### src/rtl/extmem_tx_pkg.sv
// Shared types and constants for the external-memory store UART tap.
// Latency: n/a (types, constants and a byte-select helper only).
// Backpressure: n/a.
package extmem_tx_pkg;

  localparam int EXT_ADDR_W       = 9;
  localparam int EXT_DATA_W       = 32;
  localparam logic [7:0] SYNC_BYTE = 8'hA5;
  localparam int BYTES_PER_RECORD = 7;

  typedef enum logic [2:0] {
    IDLE,
    START,
    DATA,
    PARITY,
    STOP
  } tx_state_t;

  typedef struct packed {
    logic [EXT_ADDR_W-1:0] addr;
    logic [EXT_DATA_W-1:0] data;
  } extmem_rec_t;

  // Byte idx of the on-wire record: sync, addr MSB, addr low byte, data MSB first.
  function automatic logic [7:0] rec_byte(input extmem_rec_t rec, input logic [2:0] idx);
    logic [7:0] b;
    case (idx)
      3'd0:    b = SYNC_BYTE;
      3'd1:    b = {7'b0, rec.addr[8]};
      3'd2:    b = rec.addr[7:0];
      3'd3:    b = rec.data[31:24];
      3'd4:    b = rec.data[23:16];
      3'd5:    b = rec.data[15:8];
      3'd6:    b = rec.data[7:0];
      default: b = SYNC_BYTE;
    endcase
    return b;
  endfunction

endpackage

### src/rtl/extmem_fifo.sv
// Synchronous FIFO of captured store records.
// Latency: a pushed record is visible at head_o the cycle after the push edge.
// Backpressure: push ignored when full unless a pop happens on the same edge; pop ignored when empty.
// Ports: clk/reset (async active-low); push_i + push_dat_i write; pop_i consumes head_o;
//        full_o, empty_o, count_o report occupancy.
module extmem_fifo
  import extmem_tx_pkg::*;
#(
  parameter int DEPTH = 8
) (
  input  logic                     clk,
  input  logic                     reset,
  input  logic                     push_i,
  input  extmem_rec_t              push_dat_i,
  input  logic                     pop_i,
  output extmem_rec_t              head_o,
  output logic                     full_o,
  output logic                     empty_o,
  output logic [$clog2(DEPTH):0]   count_o
);

  localparam int PTR_W = $clog2(DEPTH);
  localparam int CNT_W = PTR_W + 1;

  extmem_rec_t        mem_q [DEPTH];
  logic [PTR_W-1:0]   wr_ptr_q, rd_ptr_q;
  logic [CNT_W-1:0]   count_q, count_d;
  logic               do_push, do_pop;

  assign full_o  = (count_q == CNT_W'(DEPTH));
  assign empty_o = (count_q == '0);
  assign count_o = count_q;
  assign head_o  = mem_q[rd_ptr_q];

  // A pop frees the slot the push lands in when full (wr_ptr == rd_ptr).
  assign do_pop  = pop_i & ~empty_o;
  assign do_push = push_i & (~full_o | do_pop);

  always_comb begin
    count_d = count_q;
    case ({do_push, do_pop})
      2'b10:   count_d = count_q + 1'b1;
      2'b01:   count_d = count_q - 1'b1;
      default: count_d = count_q;
    endcase
  end

  always_ff @(posedge clk or negedge reset) begin
    if (!reset) begin
      wr_ptr_q <= '0;
      rd_ptr_q <= '0;
      count_q  <= '0;
    end else begin
      count_q <= count_d;
      if (do_push) wr_ptr_q <= wr_ptr_q + 1'b1;
      if (do_pop)  rd_ptr_q <= rd_ptr_q + 1'b1;
    end
  end

  // Storage needs no reset: occupancy is tracked by the pointers and count.
  always_ff @(posedge clk) begin
    if (do_push) mem_q[wr_ptr_q] <= push_dat_i;
  end

endmodule

### src/rtl/extmem_uart_tx.sv
// Captures data-memory stores and streams each as a 7-byte UART record (A5, addr, data).
// Latency: store at edge N is popped at N+1; tx start bit begins at edge N+2.
// Backpressure: none upstream; stores arriving with the FIFO full are dropped and counted.
// Ports: clk, reset (async active-low); wr_valid/wr_addr/wr_data store strobe;
//        tx serial line (idle high), busy, fifo_full, drop_cnt (saturating at 255).
// Build option: define EXTMEM_TX_PARITY_EN to append an even-parity bit to each frame.
module extmem_uart_tx
  import extmem_tx_pkg::*;
#(
  parameter int CLK_HZ     = 50_000_000,
  parameter int BAUD       = 115_200,
  parameter int FIFO_DEPTH = 8,
  parameter int ADDR_W     = EXT_ADDR_W,
  parameter int DATA_W     = EXT_DATA_W
) (
  input  logic              clk,
  input  logic              reset,
  input  logic              wr_valid,
  input  logic [ADDR_W-1:0] wr_addr,
  input  logic [DATA_W-1:0] wr_data,
  output logic              tx,
  output logic              busy,
  output logic              fifo_full,
  output logic [7:0]        drop_cnt
);

  localparam int CLKS_PER_BIT = CLK_HZ / BAUD;
  localparam int BIT_CNT_W    = $clog2(CLKS_PER_BIT);
  localparam logic [BIT_CNT_W-1:0] BIT_CNT_MAX = BIT_CNT_W'(CLKS_PER_BIT - 1);
  localparam logic [2:0] LAST_BYTE = 3'(BYTES_PER_RECORD - 1);

  tx_state_t              state_q, state_d;
  logic [BIT_CNT_W-1:0]   clk_cnt_q, clk_cnt_d;
  logic [2:0]             bit_idx_q, bit_idx_d;
  logic [2:0]             byte_idx_q, byte_idx_d;
  extmem_rec_t            rec_q, rec_d;
  logic                   tx_q, tx_d;
  logic                   busy_q;
  logic [7:0]             drop_q, drop_d;

  extmem_rec_t                   wr_rec, fifo_head;
  logic                          push, pop, fifo_empty;
  logic [$clog2(FIFO_DEPTH):0]   fifo_count;
  logic                          bit_done;
  logic [7:0]                    cur_byte;

  assign wr_rec.addr = wr_addr;
  assign wr_rec.data = wr_data;

  assign push = wr_valid & (~fifo_full | pop);

  extmem_fifo #(.DEPTH(FIFO_DEPTH)) u_fifo (
    .clk        (clk),
    .reset      (reset),
    .push_i     (push),
    .push_dat_i (wr_rec),
    .pop_i      (pop),
    .head_o     (fifo_head),
    .full_o     (fifo_full),
    .empty_o    (fifo_empty),
    .count_o    (fifo_count)
  );

  assign bit_done = (clk_cnt_q == BIT_CNT_MAX);
  assign cur_byte = rec_byte(rec_q, byte_idx_q);

  always_comb begin
    state_d    = state_q;
    clk_cnt_d  = clk_cnt_q;
    bit_idx_d  = bit_idx_q;
    byte_idx_d = byte_idx_q;
    rec_d      = rec_q;
    pop        = 1'b0;
    tx_d       = 1'b1;

    if (state_q != IDLE) clk_cnt_d = bit_done ? '0 : clk_cnt_q + 1'b1;

    case (state_q)
      IDLE: begin
        if (!fifo_empty) begin
          pop        = 1'b1;
          rec_d      = fifo_head;
          byte_idx_d = '0;
          clk_cnt_d  = '0;
          state_d    = START;
        end
      end
      START: begin
        tx_d = 1'b0;
        if (bit_done) begin
          bit_idx_d = '0;
          state_d   = DATA;
        end
      end
      DATA: begin
        tx_d = cur_byte[bit_idx_q];
        if (bit_done) begin
          if (bit_idx_q == 3'd7) begin
`ifdef EXTMEM_TX_PARITY_EN
            state_d = PARITY;
`else
            state_d = STOP;
`endif
          end else begin
            bit_idx_d = bit_idx_q + 1'b1;
          end
        end
      end
`ifdef EXTMEM_TX_PARITY_EN
      PARITY: begin
        tx_d = ^cur_byte;
        if (bit_done) state_d = STOP;
      end
`endif
      STOP: begin
        tx_d = 1'b1;
        if (bit_done) begin
          if (byte_idx_q != LAST_BYTE) begin
            byte_idx_d = byte_idx_q + 1'b1;
            state_d    = START;
          end else if (!fifo_empty) begin
            // Chain straight into the next record without an idle gap.
            pop        = 1'b1;
            rec_d      = fifo_head;
            byte_idx_d = '0;
            state_d    = START;
          end else begin
            state_d = IDLE;
          end
        end
      end
      default: state_d = IDLE;
    endcase
  end

  always_comb begin
    drop_d = drop_q;
    if (wr_valid && !push && drop_q != 8'hFF) drop_d = drop_q + 1'b1;
  end

  // tx and busy are registered from the current state, so both trail the
  // state register by one cycle and stay aligned with each other.
  always_ff @(posedge clk or negedge reset) begin
    if (!reset) begin
      state_q    <= IDLE;
      clk_cnt_q  <= '0;
      bit_idx_q  <= '0;
      byte_idx_q <= '0;
      rec_q      <= '0;
      tx_q       <= 1'b1;
      busy_q     <= 1'b0;
      drop_q     <= '0;
    end else begin
      state_q    <= state_d;
      clk_cnt_q  <= clk_cnt_d;
      bit_idx_q  <= bit_idx_d;
      byte_idx_q <= byte_idx_d;
      rec_q      <= rec_d;
      tx_q       <= tx_d;
      busy_q     <= (state_q != IDLE) | (fifo_count != '0);
      drop_q     <= drop_d;
    end
  end

  assign tx       = tx_q;
  assign busy     = busy_q;
  assign drop_cnt = drop_q;

endmodule

### config.mk
export PLATFORM = asap7
export DESIGN_NAME = extmem_uart_tx
export DESIGN_NICKNAME = d
export VERILOG_FILES = /design/src/rtl/extmem_tx_pkg.sv /design/src/rtl/extmem_fifo.sv /design/src/rtl/extmem_uart_tx.sv
export SDC_FILE = /design/constraint.sdc
export NUM_CORES = 1
export LEC_CHECK = 0
export ABC_AREA = 1
export BUFFER_PORTS_ARGS = -buffer_cell BUFx2_ASAP7_75t_R
export CAP_MARGIN = 10
export CORE_UTILIZATION = 35
export CORNER = WC
export CTS_BUF_LIST = BUFx16f_ASAP7_75t_R
export CTS_CLUSTER_DIAMETER = 15
export DETAILED_ROUTE_END_ITERATION = 12
export PLACE_DENSITY_LB_ADDON = 0.1
export REMOVE_ABC_BUFFERS = 1
export SYNTH_ARGS = -nofsm -noshare
export SYNTH_HDL_FRONTEND = slang
export SYNTH_SLANG_ARGS = --single-unit
### constraint.sdc
# times in ps, capacitances in fF
create_clock -name clk -period 1040 [get_ports clk]
set_input_delay 52 -clock clk [delete_from_list [all_inputs] [get_ports clk]]
set_output_delay 52 -clock clk [all_outputs]
set_load 5 [all_outputs]
==> metrics, run 1 <==
run status=complete, no violations; # IOs=55; Cell Rows=108; number of slew-limit violations in the final report=0; fillers=4191; normalized max-slew margin=16.78%; placed inst area=304.4 um2; power per cell area=6362 nW/um2; path class of the lowest-slack min-delay path=in2reg; weighted congestion reported at the end of routability-driven placement=0.5609; total leakage power=3.310 uW; sequential-to-total area share from yosys stat=41.94%; core footprint=851.9 um2; startpoint type of the worst setup path=flop; gr ovfl total=0; area growth from synthesis to layout=6.397%; routed via count divided by cell count=7.542; CTS H-tree lvls=1; unrepaired setup endpoints after global routing=false; worst path arrival time=881 ps; leading cell types in the layout, fill and taps excluded=562 x OAI21x1, 338 x AO21x1, 328 x DFFHQNx1; number of global-route vias before repair=18437; Root Buffer=BUFx16f; pin count of the biggest net entering global routing=78; count of state elements after synthesis=407; final hold slack=12.39 ps; DIE AREA=976.6 um2; total clock buffers created by CTS=26; buffer levels on the longest clock path=3; wire length on M2=3.074 mm; IO Port Bufs=54; netlist area before placement=299.5 um2; largest fanout of any net on the critical path=51; Post-Synthesis Mean Instance Area=0.1304 um2; clock slew seen by the registers of the worst setup and hold paths=23 ps; M4 routed WL=367 um; die extent in y=31.25 um; post-cts sizing count=0; commonest non-fill, non-tap cell in the layout=OAI21x1; First-pass DRT Iterations=3; final number of setup-violating endpoints=0; fraction of synthesis flops using an asynchronous set or reset pin=19.41%; achievable frequency=1245 MHz; Setup CP Type=reg2reg; Worst Clk Skew=12.62 ps; drt first-iter violations=339; # clock sinks=407; sum of M3 wire segment lengths after detailed routing=3.499 mm; Die W=31.25 um; insertion delay of the later-clocked pin in the worst-skew pair=111 ps; placed wire-length estimate after detailed placement=4.236 mm; final hold violations=0; most common flop cell mapped by yosys=DFFHQNx1; number of nets in the final layout=2405; global routing usage summed across all routing layers=8.619%; number of max-capacitance violations reported=0; fraction of layout instances using a drive strength above 1=12.44%; Critical Path End Type=flop; antenna-violating nets left=0; WL per Instance=2.652 um; Min Clock Period, post-route=803.5 ps; Ant. Diodes=0; final routed DRC violation total=0; Synthesis Warnings=1; peak ir drop on the vdd network=2.509 mV; Cells after Synth=2296; Initial Utilization=35.16%; Vias=19985; worst slew pin tran=266.3 ps; Finished Cell Area=318.6 um2; CTS tree=done; required time of the critical path=1117 ps; routed wire length=7.028 mm; global-route wire length before repair=10.59 mm; final worst-path cycle share=77.25%; Netlist cell types=34
[critical path: stages (launching register included)]
cell	delay, ps
DFFASRHQNx1	149
INVx3	41
NOR2x2	38
NAND2x2	62
NOR3x1	34
AOI21x1	28
AOI21x1	41
NAND2x1	44
BUFx5	113
BUFx3	134
OAI21x1	41
OAI21x1	17
[where the power goes]
part / internal (uW) / total (uW) / switching, uW
Sequential: 679 / 785 / 106
Combinational: 392 / 947 / 553
Clock: 158 / 295 / 136
Total: 1230 / 2030 / 795
[per-stage QoR]
step	cells	setup TNS [ps]	total power (uW)	util, %	setup slack, ps
floorplan	2196	-151136	1648	-	-814.8
global placement	2558	0	1745	35.74	263.7
detailed placement	2558	0	1753	35.74	250.6
CTS	2650	0	2047	37.41	244.9
global route	2650	0	2116	37.41	200.5
finish	2650	0	2027	37.41	236.6
[Yosys cell counts (2+ instances only)]
| cell type | instances | area [um2] |
|---|---|---|
| OAI21x1 | 562 | 65.55 |
| AO21x1 | 338 | 29.57 |
| DFFHQNx1 | 328 | 95.64 |
| INVx1 | 315 | 13.78 |
| NAND2x1 | 170 | 14.87 |
| BUFx2 | 133 | 9.696 |
| AND2x2 | 79 | 6.911 |
| DFFASRHQNx1 | 79 | 29.95 |
| AOI21x1 | 49 | 5.715 |
| NOR2x1 | 49 | 4.287 |
| AO32x1 | 44 | 5.132 |
| BUFx3 | 32 | 2.799 |
| NAND3x1 | 20 | 3.208 |
| AND3x1 | 13 | 1.137 |
| BUFx6f | 13 | 1.895 |
| OAI22x1 | 12 | 1.750 |
| XOR2x2 | 12 | 1.925 |
| NOR3x1 | 10 | 1.604 |
| OA21x2 | 9 | 0.9185 |
| OR2x2 | 5 | 0.4374 |
| OR3x1 | 5 | 0.4374 |
| INVx2 | 3 | 0.1750 |
| XNOR2x2 | 3 | 0.4811 |
| AND4x1 | 2 | 0.2041 |
| AOI22x1 | 2 | 0.2916 |
[what timing repair did]
item | in CTS | in global routing
setup buffers | 0 | 0
hold buffers | 45 | 0
endpoints found under the hold margin | 158 | 0
[metal layers]
metal  vias up  share of wire (%)  track usage [%]
M6           0                  0                0
M4          70                5.2           0.9844
M3         684                 50            18.24
M2       11598                 44            21.47
M7           -                  0                0
M1        7633                  -                -
M5           0                1.2           0.9521
[worst paths after layout]
| check | from | endpoint | slack, ps | cells after the start |
|---|---|---|---|---|
| min reg2reg | u_fifo.mem_q[3][25] | u_fifo.mem_q[3][25] | 75 | 1 |
| max reg2reg | byte_idx_q[0] | u_fifo.mem_q[4][3] | 237 | 11 |
| min in group asynchronous | reset | rec_q[2] | 22 | 4 |
| min | wr_data[8] | u_fifo.mem_q[3][8] | 12 | 4 |
| max | byte_idx_q[0] | u_fifo.mem_q[4][3] | 237 | 11 |
| max in group asynchronous | reset | rec_q[31] | 860 | 5 |
[cell families (layout without fill, tap and decap cells)]
| kind of cell | after synthesis | in the layout | share of synthesized area, % |
|---|---|---|---|
| DFF | 407 | 407 | 41.94 |
| AOI/OAI and AO/OA | 1019 | 1019 | 36.51 |
| buffers and inverters | 497 | 502 | 9.488 |
| adders and majority gates | 1 | 1 | 0.06816 |
| and+or+nand+nor | 356 | 356 | 11.18 |
| xor gates and xnor gates | 15 | 15 | 0.8033 |
| other | 1 | 79 | 0.01460 |
[registers in the layout (all words and copies together) (netlist names)]
| register | cells |
|---|---|
| byte_idx_q | 3 |
| u_fifo.mem_q | 328 |
| tx | 1 |
| drop_cnt | 8 |
| state_q | 3 |
| u_fifo.rd_ptr_q | 3 |
| rec_q | 41 |
| clk_cnt_q | 9 |
| u_fifo.count_o | 4 |
| bit_idx_q | 3 |
| u_fifo.wr_ptr_q | 3 |
| busy | 1 |
[layout make-up]
class,instances,area (um2),area share [%]
inverters,319,14.13,4.434
well taps,271,7.902,2.480
clock buffers,30,9.623,3.020
flip-flops and latches,407,125.6,39.41
repair buffers,136,11.20,3.514
clock inverters,17,1.312,0.4118
tie cells,79,3.455,1.084
multi-input cells,1391,145.4,45.64
Power figures use the tool's default switching activity.
==> run 2, diff against run 1 <==
Clock period 1040 ps to 705 ps, I/O delays scaled along.
==> run 2 against run 1 <==
  * Clock power rose by 45%
  * Routed wire length rose by 3.0%
  * Non-clock buffer count rose by 72
  * Core utilization rose by 0.68 points
==> metrics, run 2 (synthesis gave the netlist of run 1 again) <==
run status=complete, no violations; fillers=4175 (-0.38%); CTS H-tree lvls=1 (unchanged); area taken by flip-flops and latches=125.6 um2 (unchanged); Critical Path End Type=flop; global routing usage summed across all routing layers=8.874% (+0.26 points); final routed DRC violation total=0 (unchanged); pin count of the biggest net entering global routing=85 (+9.0%); WL per Instance=2.658 um (+0.23%); total leakage power=3.419 uW (+3.3%); total clock buffers created by CTS=26 (unchanged); reg-to-reg critical path startpoint=state_q[1]; Die W=31.25 um (unchanged); Clk pwr share=14.2% (-0.4 points); number of nets in the final layout=2477 (+3.0%); IO Port Bufs=54 (unchanged); CTS tree=done; registers with the most flip-flops=u_fifo.mem_q x328, rec_q x41, clk_cnt_q x9; weighted congestion reported at the end of routability-driven placement=0.5440 (-3.0%); Root Buffer=BUFx16f; required time of the critical path=786 ps (-331 ps); reg-to-reg setup timing slack=42 ps (-194 ps); clock slew seen by the registers of the worst setup and hold paths=22 ps (-2 ps); drt first-iter violations=316 (-6.8%); power per cell area=9270 nW/um2 (+46%); final number of setup-violating endpoints=0 (unchanged); total negative setup slack=0 ps (unchanged); antenna-violating nets left=0 (unchanged); Initial Utilization=35.16% (unchanged); final hold violations=0 (unchanged); Post-CTS Setup Repair Bufs=0 (unchanged); capture endpoint of the worst hold path=u_fifo.count_o[3]; leading cell types in the layout, fill and taps excluded=562 x OAI21x1, 338 x AO21x1, 328 x DFFHQNx1; path class of the lowest-slack min-delay path=in2reg; Vias=20377 (+2.0%); Min Clock Period, post-route=662.6 ps (-140.8 ps); achievable frequency=1509 MHz (+21%); # IOs=55 (unchanged); core footprint=851.9 um2 (unchanged); # clock sinks=407 (unchanged); buffer levels on the longest clock path=3 (unchanged); worst-case reg-to-reg path depth=10 (-1); net switching power of the design=1185 uW (+49%); switching power as a share of total power=39.39% (+0.16 points); largest fanout of any net on the critical path=47 (-7.8%); Cell Rows=108 (unchanged); number of flip-flops in the largest register=328 (unchanged); First-pass DRT Iterations=3 (unchanged); gr ovfl total=0 (unchanged); Setup CP Type=reg2reg; Ant. Diodes=0 (unchanged); peak ir drop on the vdd network=3.055 mV (+22%); largest reg by FF count=u_fifo.mem_q; total power of the final layout=3008 uW (+48%); routed via count divided by cell count=7.483 (-0.77%); normalized max-slew margin=21.51% (+4.7 points); commonest non-fill, non-tap cell in the layout=OAI21x1; worst path arrival time=744 ps (-137 ps); insertion delay of the later-clocked pin in the worst-skew pair=109 ps (-2 ps); Worst Clk Skew=10.79 ps (-1.833 ps); Sequential Power Share=38.4% (-0.3 points); area growth from synthesis to layout=8.335%; part of the total power dissipated in combinational logic=47.4% (+0.7 points); source of the worst hold timing path=wr_valid; worst slew pin tran=251.2 ps (-15.13 ps); number of global-route vias before repair=18583 (+0.79%); internal power consumption=1819 uW (+48%); fraction of layout instances using a drive strength above 1=15.05% (+2.6 points); DIE AREA=976.6 um2 (unchanged); routed wire length=7.238 mm (+3.0%); die extent in y=31.25 um (unchanged); hold path depth=5 (+1); number of slew-limit violations in the final report=0 (unchanged); unrepaired setup endpoints after global routing=false; total area of multi-input combinational cells=145.4 um2 (unchanged); global-route wire length before repair=10.84 mm (+2.4%); startpoint type of the worst setup path=flop; number of max-capacitance violations reported=0 (unchanged); placed wire-length estimate after detailed placement=4.434 mm (+4.7%); final worst-path cycle share=93.99% (+17 points); reg2reg end=u_fifo.mem_q[4][25]
[run 2: worst max-delay path by stage]
stage / end / from / depth (start not counted)
3_3_place_gp: u_fifo.mem_q[2][14] / clk_cnt_q[4] / 9
5_1_grt: u_fifo.mem_q[4][25] / state_q[1] / 10
3_5_place_dp: u_fifo.mem_q[2][3] / clk_cnt_q[4] / 9
4_1_cts: u_fifo.count_o[2] / state_q[1] / 11
6_report: u_fifo.mem_q[4][25] / state_q[1] / 10
2_1_floorplan: rec_q[40] / u_fifo.rd_ptr_q[0] / 6
[run 2: routing by layer]
layer / up-vias / routed length, um / part of all wire (%) / global-route usage (%)
M7: - / 0 / 0 / 0
M6: 0 / 0 / 0 / 0
M5: 0 / 78 / 1.1 / 0.8656
M4: 73 / 402 / 5.6 / 1.162
M3: 698 / 3598 / 50 / 18.60
M2: 11828 / 3158 / 44 / 22.27
M1: 7778 / - / - / -
[run 2: timing repair]
action,CTS,global route
hold buffers,88,0
setup endpoints to repair,0,0
endpoints found under the hold margin,367,0
[run 2: area by class of cell]
cell class	count	area share, %
multi-input combinational	1391	44.83
sequential	407	38.71
timing repair buffer	208	5.325
inverter	319	4.354
clock buffer	29	2.867
tap	271	2.436
tie	79	1.065
clock inverter	19	0.4179
[run 2: power by group through the flow]
stage               sequential [uW]  clock (uW)  combinational (uW)
global placement               1170           0                1420
floorplan                      1190           0                1200
detailed placement             1170           0                1430
global route                   1170         451                1510
finish                         1160         427                1420
CTS                            1160         435                1440
[run 2: per-stage QoR]
stage                     hold WS (ps)  instance area [um2]  cells  worst slack (ps)  utilization, %
after floorplan                 -7.592                288.5   2196             -1150               -
after global placement           74.40                307.3   2587             76.98           36.07
after detailed placement         75.26                307.3   2587             64.99           36.07
after CTS                       0.2054                324.4   2723             59.05           38.09
after global routing             9.778                324.4   2723             23.47           38.09
final                            9.392                324.4   2723             42.39           38.09
[run 2: critical path, stage by stage, from the launching register on]
cell	delay (ps)
DFFASRHQNx1	116
NAND2x1	46
NOR2x1	46
INVx2	30
NOR2x1	29
AOI21x1	35
AOI21x1	49
NAND2x1	61
BUFx5	99
OAI21x1	46
OAI21x1	19
==> run 3, diff against run 2 <==
Settings changed: CORE_UTILIZATION 35 to 57, REMOVE_ABC_BUFFERS 1 to default.
==> run 3 against run 2 <==
  * Fmax decreased by 1.2%
  * Setup slack got worse by 8.3 ps
  * Clock-buffer cell count decreased by 4
  * Critical endpoint is now u_fifo.mem_q[1][33]
==> metrics, run 3 (synthesis gave the netlist of run 1 again) <==
run status=complete, no violations; worst slew pin tran=242.3 ps (-8.882 ps); total leakage power=3.403 uW (-0.46%); Clk pwr share=13.1% (-1.1 points); power per cell area=9236 nW/um2 (-0.36%); global-route wire length before repair=9.947 mm (-8.3%); routed via count divided by cell count=7.873 (+5.2%); switching power as a share of total power=39.36% (about the same); fraction of layout instances using a drive strength above 1=14.97% (-0.082 points); area growth from synthesis to layout=7.044%; largest fanout of any net on the critical path=15 (-68%); final routed DRC violation total=0 (unchanged); worst path setup slack after routing=34.10 ps (-8.289 ps); crit path max-delay cell type=OR2x2; worst path arrival time=768 ps (+23 ps); Setup CP Type=reg2reg; First-pass DRT Iterations=4 (+1); buffer levels on the longest clock path=3 (unchanged); cell count after placement=2485 (-3.9%); # clock sinks=407 (unchanged); antenna-violating nets left=0 (unchanged); critical-path cell list=NAND2x1, NOR2x1, INVx2, NOR2x1, AOI21x1, AOI21x1, NAND2x1, OR2x2, BUFx2, OAI21x1; Vias=20627 (+1.2%); unrepaired setup endpoints after global routing=false; normalized max-slew margin=24.29% (+2.8 points); Critical Path End Type=flop; CTS H-tree lvls=1 (unchanged); die extent in y=24.92 um (-20%); Initial Utilization=57.81% (+23 points); pin count of the biggest net entering global routing=92 (+8.2%); drt first-iter violations=347 (+9.8%); internal power consumption=1792 uW (-1.5%); required time of the critical path=802 ps (+15 ps); fillers=2787 (-33%); startpoint type of the worst setup path=flop; part of the total power dissipated in combinational logic=47.8% (+0.4 points); routed wire length=6.356 mm (-12%); commonest non-fill, non-tap cell in the layout=OAI21x1; largest reg by FF count=u_fifo.mem_q; number of global-route vias before repair=18738 (+0.83%); number of slew-limit violations in the final report=0 (unchanged); # IOs=55 (unchanged); number of nets in the final layout=2481 (+0.16%); WL per Instance=2.426 um (-8.7%); delay contributed by the slowest stage of the critical path=118 ps (+2 ps); Root Buffer=BUFx16f; insertion delay of the later-clocked pin in the worst-skew pair=112 ps (+2 ps); placed inst area=304.7 um2 (-0.86%); IO Port Bufs=54 (unchanged); total negative setup slack=0 ps (unchanged); hold path depth=4 (-1); path class of the lowest-slack min-delay path=in2reg; placed wire-length estimate after detailed placement=4.062 mm (-8.4%); Cell Rows=84 (-22%); number of max-capacitance violations reported=0 (unchanged); Post-CTS Setup Repair Bufs=0 (unchanged); leading cell types in the layout, fill and taps excluded=562 x OAI21x1, 338 x AO21x1, 328 x DFFHQNx1; Finished Cell Area=320.6 um2 (-1.2%); peak ir drop on the vdd network=3.651 mV (+20%); clock slew seen by the registers of the worst setup and hold paths=25 ps (+3 ps); Die W=24.92 um (-20%); core footprint=518.1 um2 (-39%); final hold violations=0 (unchanged); weighted congestion reported at the end of routability-driven placement=0.5771 (+6.1%); CTS tree=done; Min Clock Period, post-route=670.9 ps (+8.289 ps); Sequential Power Share=39.1% (+0.7 points); global routing usage summed across all routing layers=12.39% (+3.5 points); post-route insts no fill=2620 (-3.8%); total clock buffers created by CTS=24 (-7.7%); DIE AREA=621.1 um2 (-36%); registers with the most flip-flops=u_fifo.mem_q x328, rec_q x41, clk_cnt_q x9; number of flip-flops in the largest register=328 (unchanged); pre-CTS setup slack=55.19 ps (-9.799 ps); achievable frequency=1491 MHz (-1.2%); final number of setup-violating endpoints=0 (unchanged); Ant. Diodes=0 (unchanged); net switching power of the design=1165 uW (-1.6%); Worst Clk Skew=13.49 ps (+2.701 ps); final worst-path cycle share=95.16% (+1.2 points); gr ovfl total=0 (unchanged); worst-case reg-to-reg path depth=10 (unchanged)
-- run 3: cell count changes in the layout (fill, tap and decap cells not counted), moves of 2 or more --
cell / previous run / this run
BUFx2: 162 / 170
BUFx3: 16 / 10
BUFx16f: 29 / 25
BUFx6f: 20 / 24
INVx2: 11 / 8
INVx3: 6 / 3
INVx1: 318 / 320
INVx4: 2 / 4
-- run 3: worst paths after layout --
kind | start | slack, ps | endpoint
worst max-delay path | state_q[1] | 34 | u_fifo.mem_q[1][33]
worst min-delay path | wr_data[7] | 2 | u_fifo.mem_q[0][7]
worst max register to register | state_q[1] | 34 | u_fifo.mem_q[1][33]
worst min register to register | u_fifo.mem_q[2][20] | 74 | u_fifo.mem_q[2][20]
max in group asynchronous | reset | 489 | state_q[2]
min in group asynchronous | reset | 8 | clk_cnt_q[6]
-- run 3: stage by stage --
step | total power [uW] | utilization (%) | hold slack (ps)
finish | 2961 | 61.88 | 2.484
global placement | 2558 | 58.81 | 74.32
CTS | 2961 | 61.88 | 0.4323
global route | 3065 | 61.88 | 1.403
floorplan | 2393 | - | -7.592
detailed placement | 2579 | 58.81 | 75.32
-- run 3: worst max-delay path, delay by kind of cell (launching register included) --
| kind | cells | cell delay (ps) |
|---|---|---|
| AO/OA/AOI/OAI | 3 | 103 |
| buffers and inverters | 2 | 108 |
| AND/OR/NAND/NOR | 5 | 320 |
| flip-flops | 1 | 116 |
-- run 3: final cells by class --
class,count,area (um2),share of cell area [%]
clock buffers,25,8.019,2.501
inverters,319,14.13,4.407
clock inverters,17,1.123,0.3502
well taps,168,4.899,1.528
repair buffers,214,17.93,5.594
tie cells,79,3.455,1.078
multi-input cells,1391,145.4,45.37
flip-flops and latches,407,125.6,39.18
-- run 3: per-layer routing --
metal	wire length [um]	global-route usage, %	share of wire [%]
M5	83	1.371	1.3
M4	613	1.514	9.6
M7	0	0	0
M2	2474	31.15	39
M3	3184	25.98	50
M6	0	0	0
-- run 3: power by group through the flow --
| stage | registers, uW | clock network (uW) | logic [uW] |
|---|---|---|---|
| floorplan | 1150 | 0 | 1240 |
| global placement | 1170 | 0 | 1380 |
| detailed placement | 1180 | 0 | 1400 |
| CTS | 1160 | 391 | 1410 |
| global route | 1170 | 406 | 1480 |
| finish | 1160 | 388 | 1410 |
-- run 3: what timing repair did --
item	in CTS	in global routing
resized for setup	0	0
hold buffers	93	0
endpoints found under the hold margin	260	0
